==> config.mk <==
export PLATFORM = asap7
export DESIGN_NAME = draw_scheduler
export DESIGN_NICKNAME = d
export VERILOG_FILES = /design/src/rtl/game_pkg.sv /design/src/rtl/rr_arbiter.sv /design/src/rtl/draw_scheduler.sv
export SDC_FILE = /design/constraint.sdc
export NUM_CORES = 1
export LEC_CHECK = 0
export BUFFER_PORTS_ARGS = -buffer_cell BUFx2_ASAP7_75t_R
export CAP_MARGIN = 20
export CORE_MARGIN = 1
export CORE_UTILIZATION = 57
export CORNER = BC
export CTS_BUF_LIST = BUFx4_ASAP7_75t_R
export CTS_CLUSTER_DIAMETER = 50
export CTS_CLUSTER_SIZE = 14
export DETAILED_ROUTE_END_ITERATION = 10
export HOLD_SLACK_MARGIN = 10.0
export PLACE_DENSITY = 0.88
export SYNTH_ARGS = -nofsm -noshare
export SYNTH_HDL_FRONTEND = slang
export SYNTH_SLANG_ARGS = --single-unit
==> constraint.sdc <==
# times in ps, capacitances in fF
create_clock -name clk -period 584 [get_ports clk]
set_clock_uncertainty 15 [all_clocks]
set_input_delay 58.4 -clock clk [delete_from_list [all_inputs] [get_ports clk]]
set_output_delay 58.4 -clock clk [all_outputs]
set_load 2 [all_outputs]
==> src/rtl/game_pkg.sv <==
// Shared game-level constants: channel indices, sprite state codes, scheduler FSM states.
package game_pkg;

    localparam int unsigned DEF_STATE_W = 4;

    localparam int unsigned CH_BIRD = 0;
    localparam int unsigned CH_WALL = 1;

    localparam logic [DEF_STATE_W-1:0] SPR_FLAP  = 4'b0001;
    localparam logic [DEF_STATE_W-1:0] SPR_FALL  = 4'b0010;
    localparam logic [DEF_STATE_W-1:0] SPR_WALL  = 4'b0100;
    localparam logic [DEF_STATE_W-1:0] SPR_SCORE = 4'b1000;
    localparam logic [DEF_STATE_W-1:0] SPR_IDLE  = 4'b1111;

    typedef enum logic {
        S_IDLE = 1'b0,
        S_DRAW = 1'b1
    } sched_state_e;

endpackage

==> src/rtl/rr_arbiter.sv <==
// Combinational round-robin pick: first requester searching upward from last_ch+1 (mod NUM_CH).
module rr_arbiter #(
    parameter int unsigned NUM_CH = 4
) (
    input  logic [NUM_CH-1:0]         req,
    input  logic [$clog2(NUM_CH)-1:0] last_ch,
    output logic [NUM_CH-1:0]         grant,
    output logic [$clog2(NUM_CH)-1:0] idx,
    output logic                      any
);
    localparam int unsigned CW = $clog2(NUM_CH);

    int unsigned c;

    always_comb begin
        grant = '0;
        idx   = '0;
        any   = 1'b0;
        c     = 0;
        for (int unsigned k = 1; k <= NUM_CH; k++) begin
            c = (32'(last_ch) + k) % NUM_CH;
            if (!any && req[CW'(c)]) begin
                any            = 1'b1;
                grant[CW'(c)]  = 1'b1;
                idx            = CW'(c);
            end
        end
    end

endmodule

==> src/rtl/draw_scheduler.sv <==
// Round-robin scheduler sharing one VGA draw engine among NUM_CH sprite controllers.
// Optional draw watchdog enabled by defining DRAW_TIMEOUT_EN.
module draw_scheduler
    import game_pkg::*;
#(
    parameter int unsigned         NUM_CH      = 4,
    parameter int unsigned         STATE_W     = DEF_STATE_W,
    parameter logic [STATE_W-1:0]  IDLE_CODE   = STATE_W'(SPR_IDLE),
    parameter int unsigned         TIMEOUT_CYC = 1024
) (
    input  logic                        clk,
    input  logic                        reset,
    input  logic [NUM_CH*STATE_W-1:0]   ch_state,
    input  logic [NUM_CH-1:0]           ch_req,
    input  logic                        draw_done,
    input  logic                        freeze,
    output logic [STATE_W-1:0]          cur_state,
    output logic [$clog2(NUM_CH)-1:0]   cur_ch,
    output logic [NUM_CH-1:0]           ch_grant,
    output logic                        busy,
    output logic                        timeout_err
);
    localparam int unsigned CW = $clog2(NUM_CH);

    sched_state_e        state;
    logic [CW-1:0]       last_ch;
    logic [NUM_CH-1:0]   win_oh;
    logic [CW-1:0]       win_idx;
    logic                win_any;
    logic [STATE_W-1:0]  win_state;

    rr_arbiter #(.NUM_CH(NUM_CH)) u_arb (
        .req     (ch_req),
        .last_ch (last_ch),
        .grant   (win_oh),
        .idx     (win_idx),
        .any     (win_any)
    );

    // Select the winner's state code with constant slices only.
    always_comb begin
        win_state = '0;
        for (int unsigned i = 0; i < NUM_CH; i++) begin
            if (CW'(i) == win_idx) win_state = ch_state[i*STATE_W +: STATE_W];
        end
    end

`ifdef DRAW_TIMEOUT_EN
    localparam int unsigned TW = $clog2(TIMEOUT_CYC + 1);
    logic [TW-1:0] tmo_cnt;
`else
    assign timeout_err = 1'b0;
`endif

    always_ff @(posedge clk or posedge reset) begin
        if (reset) begin
            state     <= S_IDLE;
            cur_state <= IDLE_CODE;
            cur_ch    <= '0;
            ch_grant  <= '0;
            busy      <= 1'b0;
            last_ch   <= CW'(NUM_CH - 1);
`ifdef DRAW_TIMEOUT_EN
            tmo_cnt     <= '0;
            timeout_err <= 1'b0;
`endif
        end else begin
            ch_grant <= '0;
`ifdef DRAW_TIMEOUT_EN
            timeout_err <= 1'b0;
`endif
            case (state)
                S_IDLE: begin
                    if (!freeze && win_any) begin
                        cur_ch    <= win_idx;
                        cur_state <= win_state;
                        ch_grant  <= win_oh;
                        busy      <= 1'b1;
                        last_ch   <= win_idx;
                        state     <= S_DRAW;
`ifdef DRAW_TIMEOUT_EN
                        tmo_cnt   <= '0;
`endif
                    end
                end
                S_DRAW: begin
                    // Completion has priority over the watchdog on the limit cycle.
                    if (draw_done) begin
                        state <= S_IDLE;
                        busy  <= 1'b0;
                    end
`ifdef DRAW_TIMEOUT_EN
                    else if (tmo_cnt == TW'(TIMEOUT_CYC - 1)) begin
                        state       <= S_IDLE;
                        busy        <= 1'b0;
                        timeout_err <= 1'b1;
                    end else begin
                        tmo_cnt <= tmo_cnt + TW'(1);
                    end
`endif
                end
                default: state <= S_IDLE;
            endcase
        end
    end

endmodule
==> qor.txt, run 1 <==
Synth Instances -> 106
Seq/Total Area, Yosys -> 0.364
Number of global-route vias before repair -> 1,062
Initial DRT Pass Iterations -> 2
Clock Latency Late Sink -> 36 ps
Worst min path class -> primary input to flip-flop
GR Overflow Total -> 0
Max Cap Violations -> 0
Die Area -> 49.8 sq um
Maximum fanout along the worst path -> 10
Final period utilization -> 0.398
Final Cell Area -> 18.1 sq um
Share of layout cells above drive strength 1 -> 0.399
Via count -> 1,062
Xor and xnor fraction of the mapped netlist area -> 0
DP Area -> 17.7 sq um
GR Util M4 -> 0.0134
Largest net degree at the start of global routing -> 15
Most used routing layer -> M2
GR Layer Usage M2 -> 0.145
Non-Filler Instances -> 184
Yosys top cell area share -> 0.364
Global-route wire length before repair -> 445 um
CTS Hold Bufs -> 0
Max Freq -> 4300 MHz
Leakage -> 8.27 nW
TNS Setup -> 0 ps
Combinational family with the most area after synthesis -> compound AO/OA/AOI/OAI gates
Adder-cell share of the synthesized area -> 0
N_diodes -> 0
# H-tree levels -> 1
Simple-Gate Fraction of Synth Area -> 0.218
Post-CTS Repair Setup Buffers -> 0
M4 wire len -> 24 um
Worst vdd ir -> 4.74 mV
Clock Pin Slew Worst Setup and Hold Paths -> 13 ps
HPWL after DPL -> 225 um
CP top delay family -> compound AO/OA/AOI/OAI gates
Core Footprint -> 24.4 sq um
CTS tree -> built
Synth area leader -> DFFASRHQNx1
Synth top area cells -> DFFASRHQNx1, AO31x2, INVx1
Initial DRC count -> 49
Max incr delay on CP -> 71 ps
IO Pins -> 36
Rel. slew slack -> 0.703
Bufs on Longest Clock Path -> 2
Syn avg cell area -> 0.138 sq um
RSZ-0062 raised after global routing -> false
Yosys Warn Count -> 1
Slowest-stage cell, CP -> DFFASRHQNx1
Post-Route WL -> 266 um
Status -> finished, final reports clean
TritonCTS buffer count -> 3
Port bufs -> 34
Critical Path AT -> 241 ps
Cell Rows -> 18
Final Slew Violations -> 0
P&R area growth vs syn -> 24.1%
Final setup fails -> 0
Post-cts sizing count -> 0
DRC viols -> 0
Buf+Inv Stages, Crit Path -> 0
Placed cell count -> 180
Startpoint types -> flip-flop
GR Layer Usage M3 -> 0.138
WL/cell -> 1.45 um
Root buffer cell -> BUFx4
CP cell instances -> AOI21x1 > AO221x1 > AO32x1 > AO31x2 > OA22x2
Final Hold Violating Endpoints -> 0
Period minus WS final -> 232 ps
Overall routing resource usage -> 0.0680
Compound-Gate Fraction of Synth Area -> 0.294
WL M2 -> 88 um
CP endpoint kind -> flip-flop
GP Congestion -> 0.468
WS Path Type -> flip-flop to flip-flop
CTS sink count -> 14
Die Span X -> 7.06 um
Power per cell area -> 9020 nW/um^2
M3 WL -> 132 um
Nets -> 173
Vias per cell -> 5.77
Post-Syn Area -> 14.6 sq um
Initial Util -> 0.598
Post-route ant nets -> 0
Worst EP required -> 593 ps
Die H -> 7.06 um
Worst-Margin Slew -> 95.2 ps
Post-synthesis register bit count -> 14
Synth unique cells -> 31
Power Total -> 0.163 mW
## power by group
group / switching (mW) / internal, mW
combinational: 0.0430 / 0.0370
sequential: 0.0117 / 0.0471
clock: 0.0117 / 0.0128
total: 0.0665 / 0.0969
## registers in the layout, summed over array words and instances (netlist names)
name	flops
state	1
busy	1
cur_state	4
cur_ch	2
last_ch	2
ch_grant	4
## cell families after synthesis
group / after synthesis
flops: 14
other cells: 2
buf+inv: 27
simple gates: 33
compound gates: 30
## synth_stat cells
cell type / n
OAI21x1: 4
TIELOx1: 1
AO221x1: 3
NAND2x1: 9
NAND3x1: 1
AO21x1: 2
NOR2x1: 5
AOI21x1: 1
OAI22x1: 1
OR2x2: 3
AND3x4: 1
BUFx2: 3
AND2x2: 6
OA211x2: 1
AOI22x1: 5
INVx1: 18
AO32x1: 2
OA22x2: 2
AND3x1: 3
AO22x1: 1
TIEHIx1: 1
AOI221x1: 1
AO31x2: 4
OR3x1: 3
OR2x6: 1
BUFx6f: 3
BUFx4f: 1
OR4x1: 1
DFFASRHQNx1: 14
BUFx3: 2
OA21x2: 3
## layout by cell type (no fill, tap or decap), drive strengths merged
cell / Yosys / final
BUF: 9 / 37
INV: 18 / 19
DFFASRHQN: 14 / 14
TIEHI: 1 / 14
NAND2: 9 / 9
AND2: 6 / 6
NOR2: 5 / 5
AOI22: 5 / 5
OAI21: 4 / 4
AO31: 4 / 4
OR2: 4 / 4
AND3: 4 / 4
OR3: 3 / 3
OA21: 3 / 3
AO221: 3 / 3
AO32: 2 / 2
OA22: 2 / 2
AO21: 2 / 2
OA211: 1 / 1
AO22: 1 / 1
AOI21: 1 / 1
AOI221: 1 / 1
NAND3: 1 / 1
OAI22: 1 / 1
OR4: 1 / 1
TIELO: 1 / 1
## layout make-up
cell class | count | area, sq um
Multi-Input combinational cell | 63 | 7.46
Fill cell | 149 | 6.30
Sequential cell | 14 | 5.31
Timing Repair Buffer | 34 | 2.48
Tap cell | 36 | 1.05
Inverter | 18 | 0.787
Tie cell | 15 | 0.656
Clock buffer | 3 | 0.306
Clock inverter | 1 | 0.0583
## through the flow
stage          worst slack [ps]  utilization  hold slack (ps)
2_1_floorplan               375            -             22.1
5_1_grt                     346        0.742             13.6
6_report                    352        0.742             13.7
3_3_place_gp                354        0.727             23.3
3_5_place_dp                352        0.727             23.8
4_1_cts                     353        0.742             13.9
## metal layers
metal | vias up | share of wire
M7 | - | 0
M6 | 0 | 0
M5 | 0 | 0.075
M4 | 22 | 0.090
M3 | 72 | 0.50
M2 | 545 | 0.33
M1 | 423 | -
## path summary, 6_finish.rpt
path	from	to	slack [ps]	cells past startpoint
worst max register to register	last_ch[1]	cur_state[0]	352	5
worst max-delay path	last_ch[1]	cur_state[0]	352	5
worst min-delay path	draw_done	state	14	2
min in group asynchronous	reset	cur_ch[1]	26	2
max in group asynchronous	reset	cur_state[0]	486	2
worst min register to register	cur_ch[1]	cur_ch[1]	24	1
(Power assumes the default switching activity.)
==> run 2, diff against run 1 <==
Settings changed: CORE_UTILIZATION 57 to 48, PLACE_DENSITY 0.88 to 0.79.
Clock period 584 ps to 210 ps, I/O delays scaled along.
==> qor.txt, run 2 (same netlist as run 1, synthesis figures left out) <==
Startpoint types -> flip-flop (unchanged)
Vias per cell -> 5.59 (was 5.77)
CTS tree -> built (unchanged)
GP Congestion -> 0.476 (was 0.468)
Largest net degree at the start of global routing -> 15 (unchanged)
Fill cells -> 166 (was 149)
Max Cap Violations -> 0 (unchanged)
Post-cts sizing count -> 0 (unchanged)
Worst flop-to-flop path startpoint -> last_ch[0] (was last_ch[1])
Leakage -> 9.60 nW (was 8.27 nW)
IO Pins -> 36 (unchanged)
CP endpoint kind -> flip-flop (unchanged)
Largest registers -> ch_grant: 4 flops, cur_state: 4 flops (unchanged)
Initial DRT Pass Iterations -> 3 (was 2)
Post-Route WL -> 287 um (was 266 um)
Worst EP required -> 228 ps (was 593 ps)
Status -> finished, final reports clean (unchanged)
Via count -> 1,197 (was 1,062)
HPWL after DPL -> 222 um (was 225 um)
Crit path from -> last_ch[0] (was last_ch[1])
N_diodes -> 0 (unchanged)
Cell Rows -> 20 (was 18)
TNS Setup -> 0 ps (unchanged)
Most common cell after layout, fill and taps aside -> BUFx2 (unchanged)
Share of layout cells above drive strength 1 -> 0.489 (was 0.399)
Nets -> 199 (was 173)
R2r endpoint -> cur_state[1] (was cur_state[0])
Initial DRC count -> 26 (was 49)
Clock Latency Late Sink -> 37 ps (was 36 ps)
Hold Path Depth -> 4 (was 2)
Final period utilization -> 0.965 (was 0.398)
Finished Core Util -> 0.686 (was 0.742)
Die H -> 7.51 um (was 7.06 um)
RSZ-0062 raised after global routing -> false (unchanged)
Final Slew Violations -> 0 (unchanged)
DRC viols -> 0 (unchanged)
Die Area -> 56.5 sq um (was 49.8 sq um)
Number of global-route vias before repair -> 1,183 (was 1,062)
Worst-Margin Slew -> 101 ps (was 95.2 ps)
Period minus WS final -> 203 ps (was 232 ps)
Buf+Inv Stages, Crit Path -> 0 (unchanged)
Pre-CTS WS -> 10.2 ps (was 352 ps)
Setup slack after layout -> 7.33 ps (was 352 ps)
WL/cell -> 1.34 um (was 1.45 um)
Initial Util -> 0.496 (was 0.598)
CP cell instances -> AND3x4 > AO221x1 > AO32x1 > AO31x2 > OA22x2 (was AOI21x1 > AO221x1 > AO32x1 > AO31x2 > OA22x2)
Post-CTS Repair Setup Buffers -> 0 (unchanged)
Clock Pin Slew Worst Setup and Hold Paths -> 14 ps (was 13 ps)
Port bufs -> 34 (unchanged)
Final Hold Violating Endpoints -> 0 (unchanged)
Bufs on Longest Clock Path -> 2 (unchanged)
Power per cell area -> 24,100 nW/um^2 (was 9020 nW/um^2)
Global-route wire length before repair -> 495 um (was 445 um)
Slowest-stage cell, CP -> DFFASRHQNx1 (unchanged)
P&R area growth vs syn -> 38.4% (was 24.1%)
Die Span X -> 7.51 um (was 7.06 um)
Maximum fanout along the worst path -> 7 (was 10)
R2R cell count -> 5 (unchanged)
Hold Path End -> cur_state[2] (was state)
Worst vdd ir -> 13.0 mV (was 4.74 mV)
TritonCTS buffer count -> 3 (unchanged)
Most frequent cells in the layout -> BUFx2, INVx1, DFFASRHQNx1, TIEHIx1, NAND2x1 (unchanged)
Rel. slew slack -> 0.683 (was 0.703)
Root buffer cell -> BUFx4 (unchanged)
Worst Hold Launch -> ch_state[14] (was draw_done)
Post-route ant nets -> 0 (unchanged)
Worst min path class -> primary input to flip-flop (unchanged)
Critical Path AT -> 221 ps (was 241 ps)
# H-tree levels -> 1 (unchanged)
Final setup fails -> 0 (unchanged)
CP top delay family -> compound AO/OA/AOI/OAI gates (unchanged)
Max incr delay on CP -> 57 ps (was 71 ps)
Reg2reg setup slack -> 7 ps (was 352 ps)
Overall routing resource usage -> 0.0667 (was 0.0680)
GR Overflow Total -> 0 (unchanged)
Max Freq -> 4930 MHz (was 4300 MHz)
CTS sink count -> 14 (unchanged)
WS Path Type -> flip-flop to flip-flop (unchanged)
Power Total -> 0.486 mW (was 0.163 mW)
Core Footprint -> 29.5 sq um (was 24.4 sq um)
FF+latch area -> 5.31 sq um (unchanged)
Area occupied by multi-input gates -> 7.46 sq um (unchanged)
run 2: changes by cell type in the layout (fill, tap and decap cells not counted), sizes merged:
cell,before,now
BUF,37,63
run 2: through the flow:
stage	hold slack, ps	std cells	area, sq um
after CTS	10.6	214	20.2
after global routing	10.7	214	20.2
after global placement	15.3	189	18.3
after detailed placement	15.8	189	18.3
after floorplan	1.66	119	15.2
final	10.3	214	20.2
run 2: layer usage:
metal | track usage | wire (um) | up-vias
M7 | 0 | 0 | -
M6 | 0 | 0 | 0
M5 | 0.0308 | 15 | 0
M4 | 0.0230 | 27 | 22
M3 | 0.139 | 147 | 73
M2 | 0.133 | 96 | 627
M1 | - | - | 475
run 2: worst max-delay path by stage:
stage,to,slack (ps),cells after the start
after floorplan,cur_state[2],16,6
after global placement,cur_state[3],12,6
after detailed placement,cur_state[1],10,5
after CTS,cur_state[1],9,5
after global routing,cur_state[3],3,6
final,cur_state[1],7,5
run 2: area by class of cell:
cell class,count,share of cell area
multi-input combinational,63,0.370
sequential,14,0.263
timing repair buffer,60,0.220
tap,40,0.0578
inverter,18,0.0390
tie,15,0.0325
clock buffer,3,0.0152
clock inverter,1,0.00289
run 2: what timing repair did:
item,in CTS,in global routing
endpoints found under the setup margin,0,0
endpoints found under the hold margin,21,0
hold buffers,21,0
run 2: tightest hold or removal path: stages:
cell	delay, ps
BUFx2	10
BUFx2	12
AO221x1	18
AO31x2	14
run 2: report_power, final:
group	internal [mW]	switching, mW
Combinational	0.127	0.135
Clock	0.0357	0.0342
Sequential	0.131	0.0238
==> run 3, diff against run 2 <==
Settings changed: CORE_MARGIN 1 to default, CTS_BUF_LIST BUFx4_ASAP7_75t_R to BUFx8_ASAP7_75t_R, GPL_TIMING_DRIVEN from default to 0.
==> qor.txt, run 3 (same netlist as run 1, synthesis figures left out) <==
Status -> finished, final reports clean (unchanged)
Final Slew Violations -> 0 (unchanged)
Final period utilization -> 0.976 (was 0.965)
Post-route ant nets -> 0 (unchanged)
Power per cell area -> 27,100 nW/um^2 (was 24,100 nW/um^2)
Global-route wire length before repair -> 482 um (was 495 um)
WS Path Type -> flip-flop to flip-flop (unchanged)
Initial DRC count -> 20 (was 26)
Worst Hold Launch -> freeze (was ch_state[14])
Final setup fails -> 0 (unchanged)
Reg2reg setup slack -> 5 ps (was 7 ps)
DRC viols -> 0 (unchanged)
TritonCTS buffer count -> 3 (unchanged)
Bufs on Longest Clock Path -> 2 (unchanged)
Max Cap Violations -> 0 (unchanged)
Initial DRT Pass Iterations -> 2 (was 3)
CTS sink count -> 14 (unchanged)
Root buffer cell -> BUFx8 (was BUFx4)
Placed cell count -> 191 (was 189)
Max Freq -> 4880 MHz (was 4930 MHz)
Most frequent cells in the layout -> BUFx2, INVx1, DFFASRHQNx1, TIEHIx1, NAND2x1 (unchanged)
CP Depth -> 5 (unchanged)
Worst vdd ir -> 13.8 mV (was 13.0 mV)
Leakage -> 10.1 nW (was 9.60 nW)
Buf+Inv Stages, Crit Path -> 1 (was 0)
Pre-CTS WS -> 3.75 ps (was 10.2 ps)
Slowest-stage cell, CP -> DFFASRHQNx1 (unchanged)
Overall routing resource usage -> 0.0655 (was 0.0667)
CP endpoint kind -> flip-flop (unchanged)
Final Hold Violating Endpoints -> 0 (unchanged)
CP top delay family -> compound AO/OA/AOI/OAI gates (unchanged)
Power Total -> 0.556 mW (was 0.486 mW)
R2R cell count -> 5 (unchanged)
HPWL after DPL -> 227 um (was 222 um)
TNS Setup -> 0 ps (unchanged)
P&R area growth vs syn -> 40.7% (was 38.4%)
CP cell instances -> BUFx4f > AO22x1 > NAND2x1 > AO221x1 > AO31x2 (was AND3x4 > AO221x1 > AO32x1 > AO31x2 > OA22x2)
M4 wire len -> 25 um (was 27 um)
Final Cell Area -> 20.5 sq um (was 20.2 sq um)
Number of global-route vias before repair -> 1,187 (was 1,183)
Rel. slew slack -> 0.691 (was 0.683)
Cell Rows -> 20 (unchanged)
Most common cell after layout, fill and taps aside -> BUFx2 (unchanged)
Worst min path class -> primary input to flip-flop (unchanged)
Die H -> 7.51 um (unchanged)
Area occupied by multi-input gates -> 7.46 sq um (unchanged)
Startpoint types -> flip-flop (unchanged)
# H-tree levels -> 1 (unchanged)
DP Area -> 18.7 sq um (was 18.3 sq um)
M3 WL -> 151 um (was 147 um)
Via count -> 1,162 (was 1,197)
Hold Path Depth -> 4 (unchanged)
Max incr delay on CP -> 42 ps (was 57 ps)
Non-Filler Instances -> 210 (was 214)
Largest registers -> ch_grant: 4 flops, cur_state: 4 flops (unchanged)
GR Overflow Total -> 0 (unchanged)
WL M2 -> 84 um (was 96 um)
Die Area -> 56.5 sq um (unchanged)
Worst flop-to-flop path startpoint -> last_ch[0] (unchanged)
Port bufs -> 32 (was 34)
Crit path from -> last_ch[0] (unchanged)
Clock Pin Slew Worst Setup and Hold Paths -> 10 ps (was 14 ps)
Die Span X -> 7.51 um (unchanged)
Fill cells -> 155 (was 166)
Post-Route WL -> 282 um (was 287 um)
Period minus WS final -> 205 ps (was 203 ps)
FF+latch area -> 5.31 sq um (unchanged)
Share of layout cells above drive strength 1 -> 0.476 (was 0.489)
Clock Latency Late Sink -> 33 ps (was 37 ps)
Worst-Margin Slew -> 99.0 ps (was 101 ps)
GP Congestion -> 0.460 (was 0.476)
IO Pins -> 36 (unchanged)
RSZ-0062 raised after global routing -> false (unchanged)
Largest net degree at the start of global routing -> 15 (unchanged)
Core Footprint -> 29.5 sq um (unchanged)
Critical Path AT -> 210 ps (was 221 ps)
N_diodes -> 0 (unchanged)
Vias per cell -> 5.53 (was 5.59)
Maximum fanout along the worst path -> 8 (was 7)
Nets -> 195 (was 199)
Setup slack after layout -> 5.11 ps (was 7.33 ps)
WL/cell -> 1.34 um (about the same)
Initial Util -> 0.496 (unchanged)
Worst EP required -> 215 ps (was 228 ps)
CTS tree -> built (unchanged)
==> run 3: changes by cell type in the layout (fill, tap and decap cells not counted) <==
| cell | before | now |
|---|---|---|
| BUFx2 | 55 | 49 |
| BUFx6f | 0 | 4 |
| BUFx8 | 0 | 4 |
| BUFx3 | 5 | 2 |
| BUFx4 | 3 | 0 |
| BUFx4f | 0 | 1 |
| INVx2 | 1 | 0 |
==> run 3: metal layers <==
metal / part of all wire / global-route usage / vias to the layer above
M7: 0 / 0 / -
M6: 0 / 0 / 0
M5: 0.071 / 0.0389 / 0
M4: 0.089 / 0.0259 / 23
M3: 0.54 / 0.142 / 65
M2: 0.30 / 0.114 / 607
M1: - / - / 467
==> run 3: worst paths after layout <==
check | endpoint
worst max register to register | cur_state[2]
worst max-delay path | cur_state[2]
min in group asynchronous | busy
worst min-delay path | ch_grant[0]
worst min register to register | cur_ch[1]
max in group asynchronous | last_ch[0]
==> run 3: repair_timing <==
| action | CTS | global route |
|---|---|---|
| setup buffers | 0 | 1 |
| hold buffers | 14 | 0 |
| setup endpoints to repair | 0 | 3 |
| hold endpoints to repair | 21 | 0 |
| gates resized for setup | 0 | 0 |
==> run 3: layout make-up <==
class | instances | area share
Tie cell | 15 | 0.0320
Tap cell | 40 | 0.0568
Clock buffer | 4 | 0.0341
Multi-Input combinational cell | 63 | 0.364
Inverter | 18 | 0.0384
Sequential cell | 14 | 0.259
Buffer | 9 | 0.0462
Timing Repair Buffer | 47 | 0.170
==> run 3: tightest hold or removal path, delay by kind of cell <==
kind                   cells  cell delay [ps]
buffers and inverters      2               28
and+or+nand+nor            2               21
==> run 3: through the flow <==
stage / hold slack, ps / util
after floorplan: 1.66 / -
after global placement: 14.9 / 0.634
after detailed placement: 15.3 / 0.634
after CTS: 10.8 / 0.692
after global routing: 11.9 / 0.697
final: 11.1 / 0.697
==> run 3: power by group <==
group | total [mW] | switching [mW] | internal [mW]
combinational | 0.286 | 0.146 | 0.140
clock | 0.122 | 0.0358 | 0.0858
sequential | 0.148 | 0.0164 | 0.131
total | 0.556 | 0.199 | 0.357
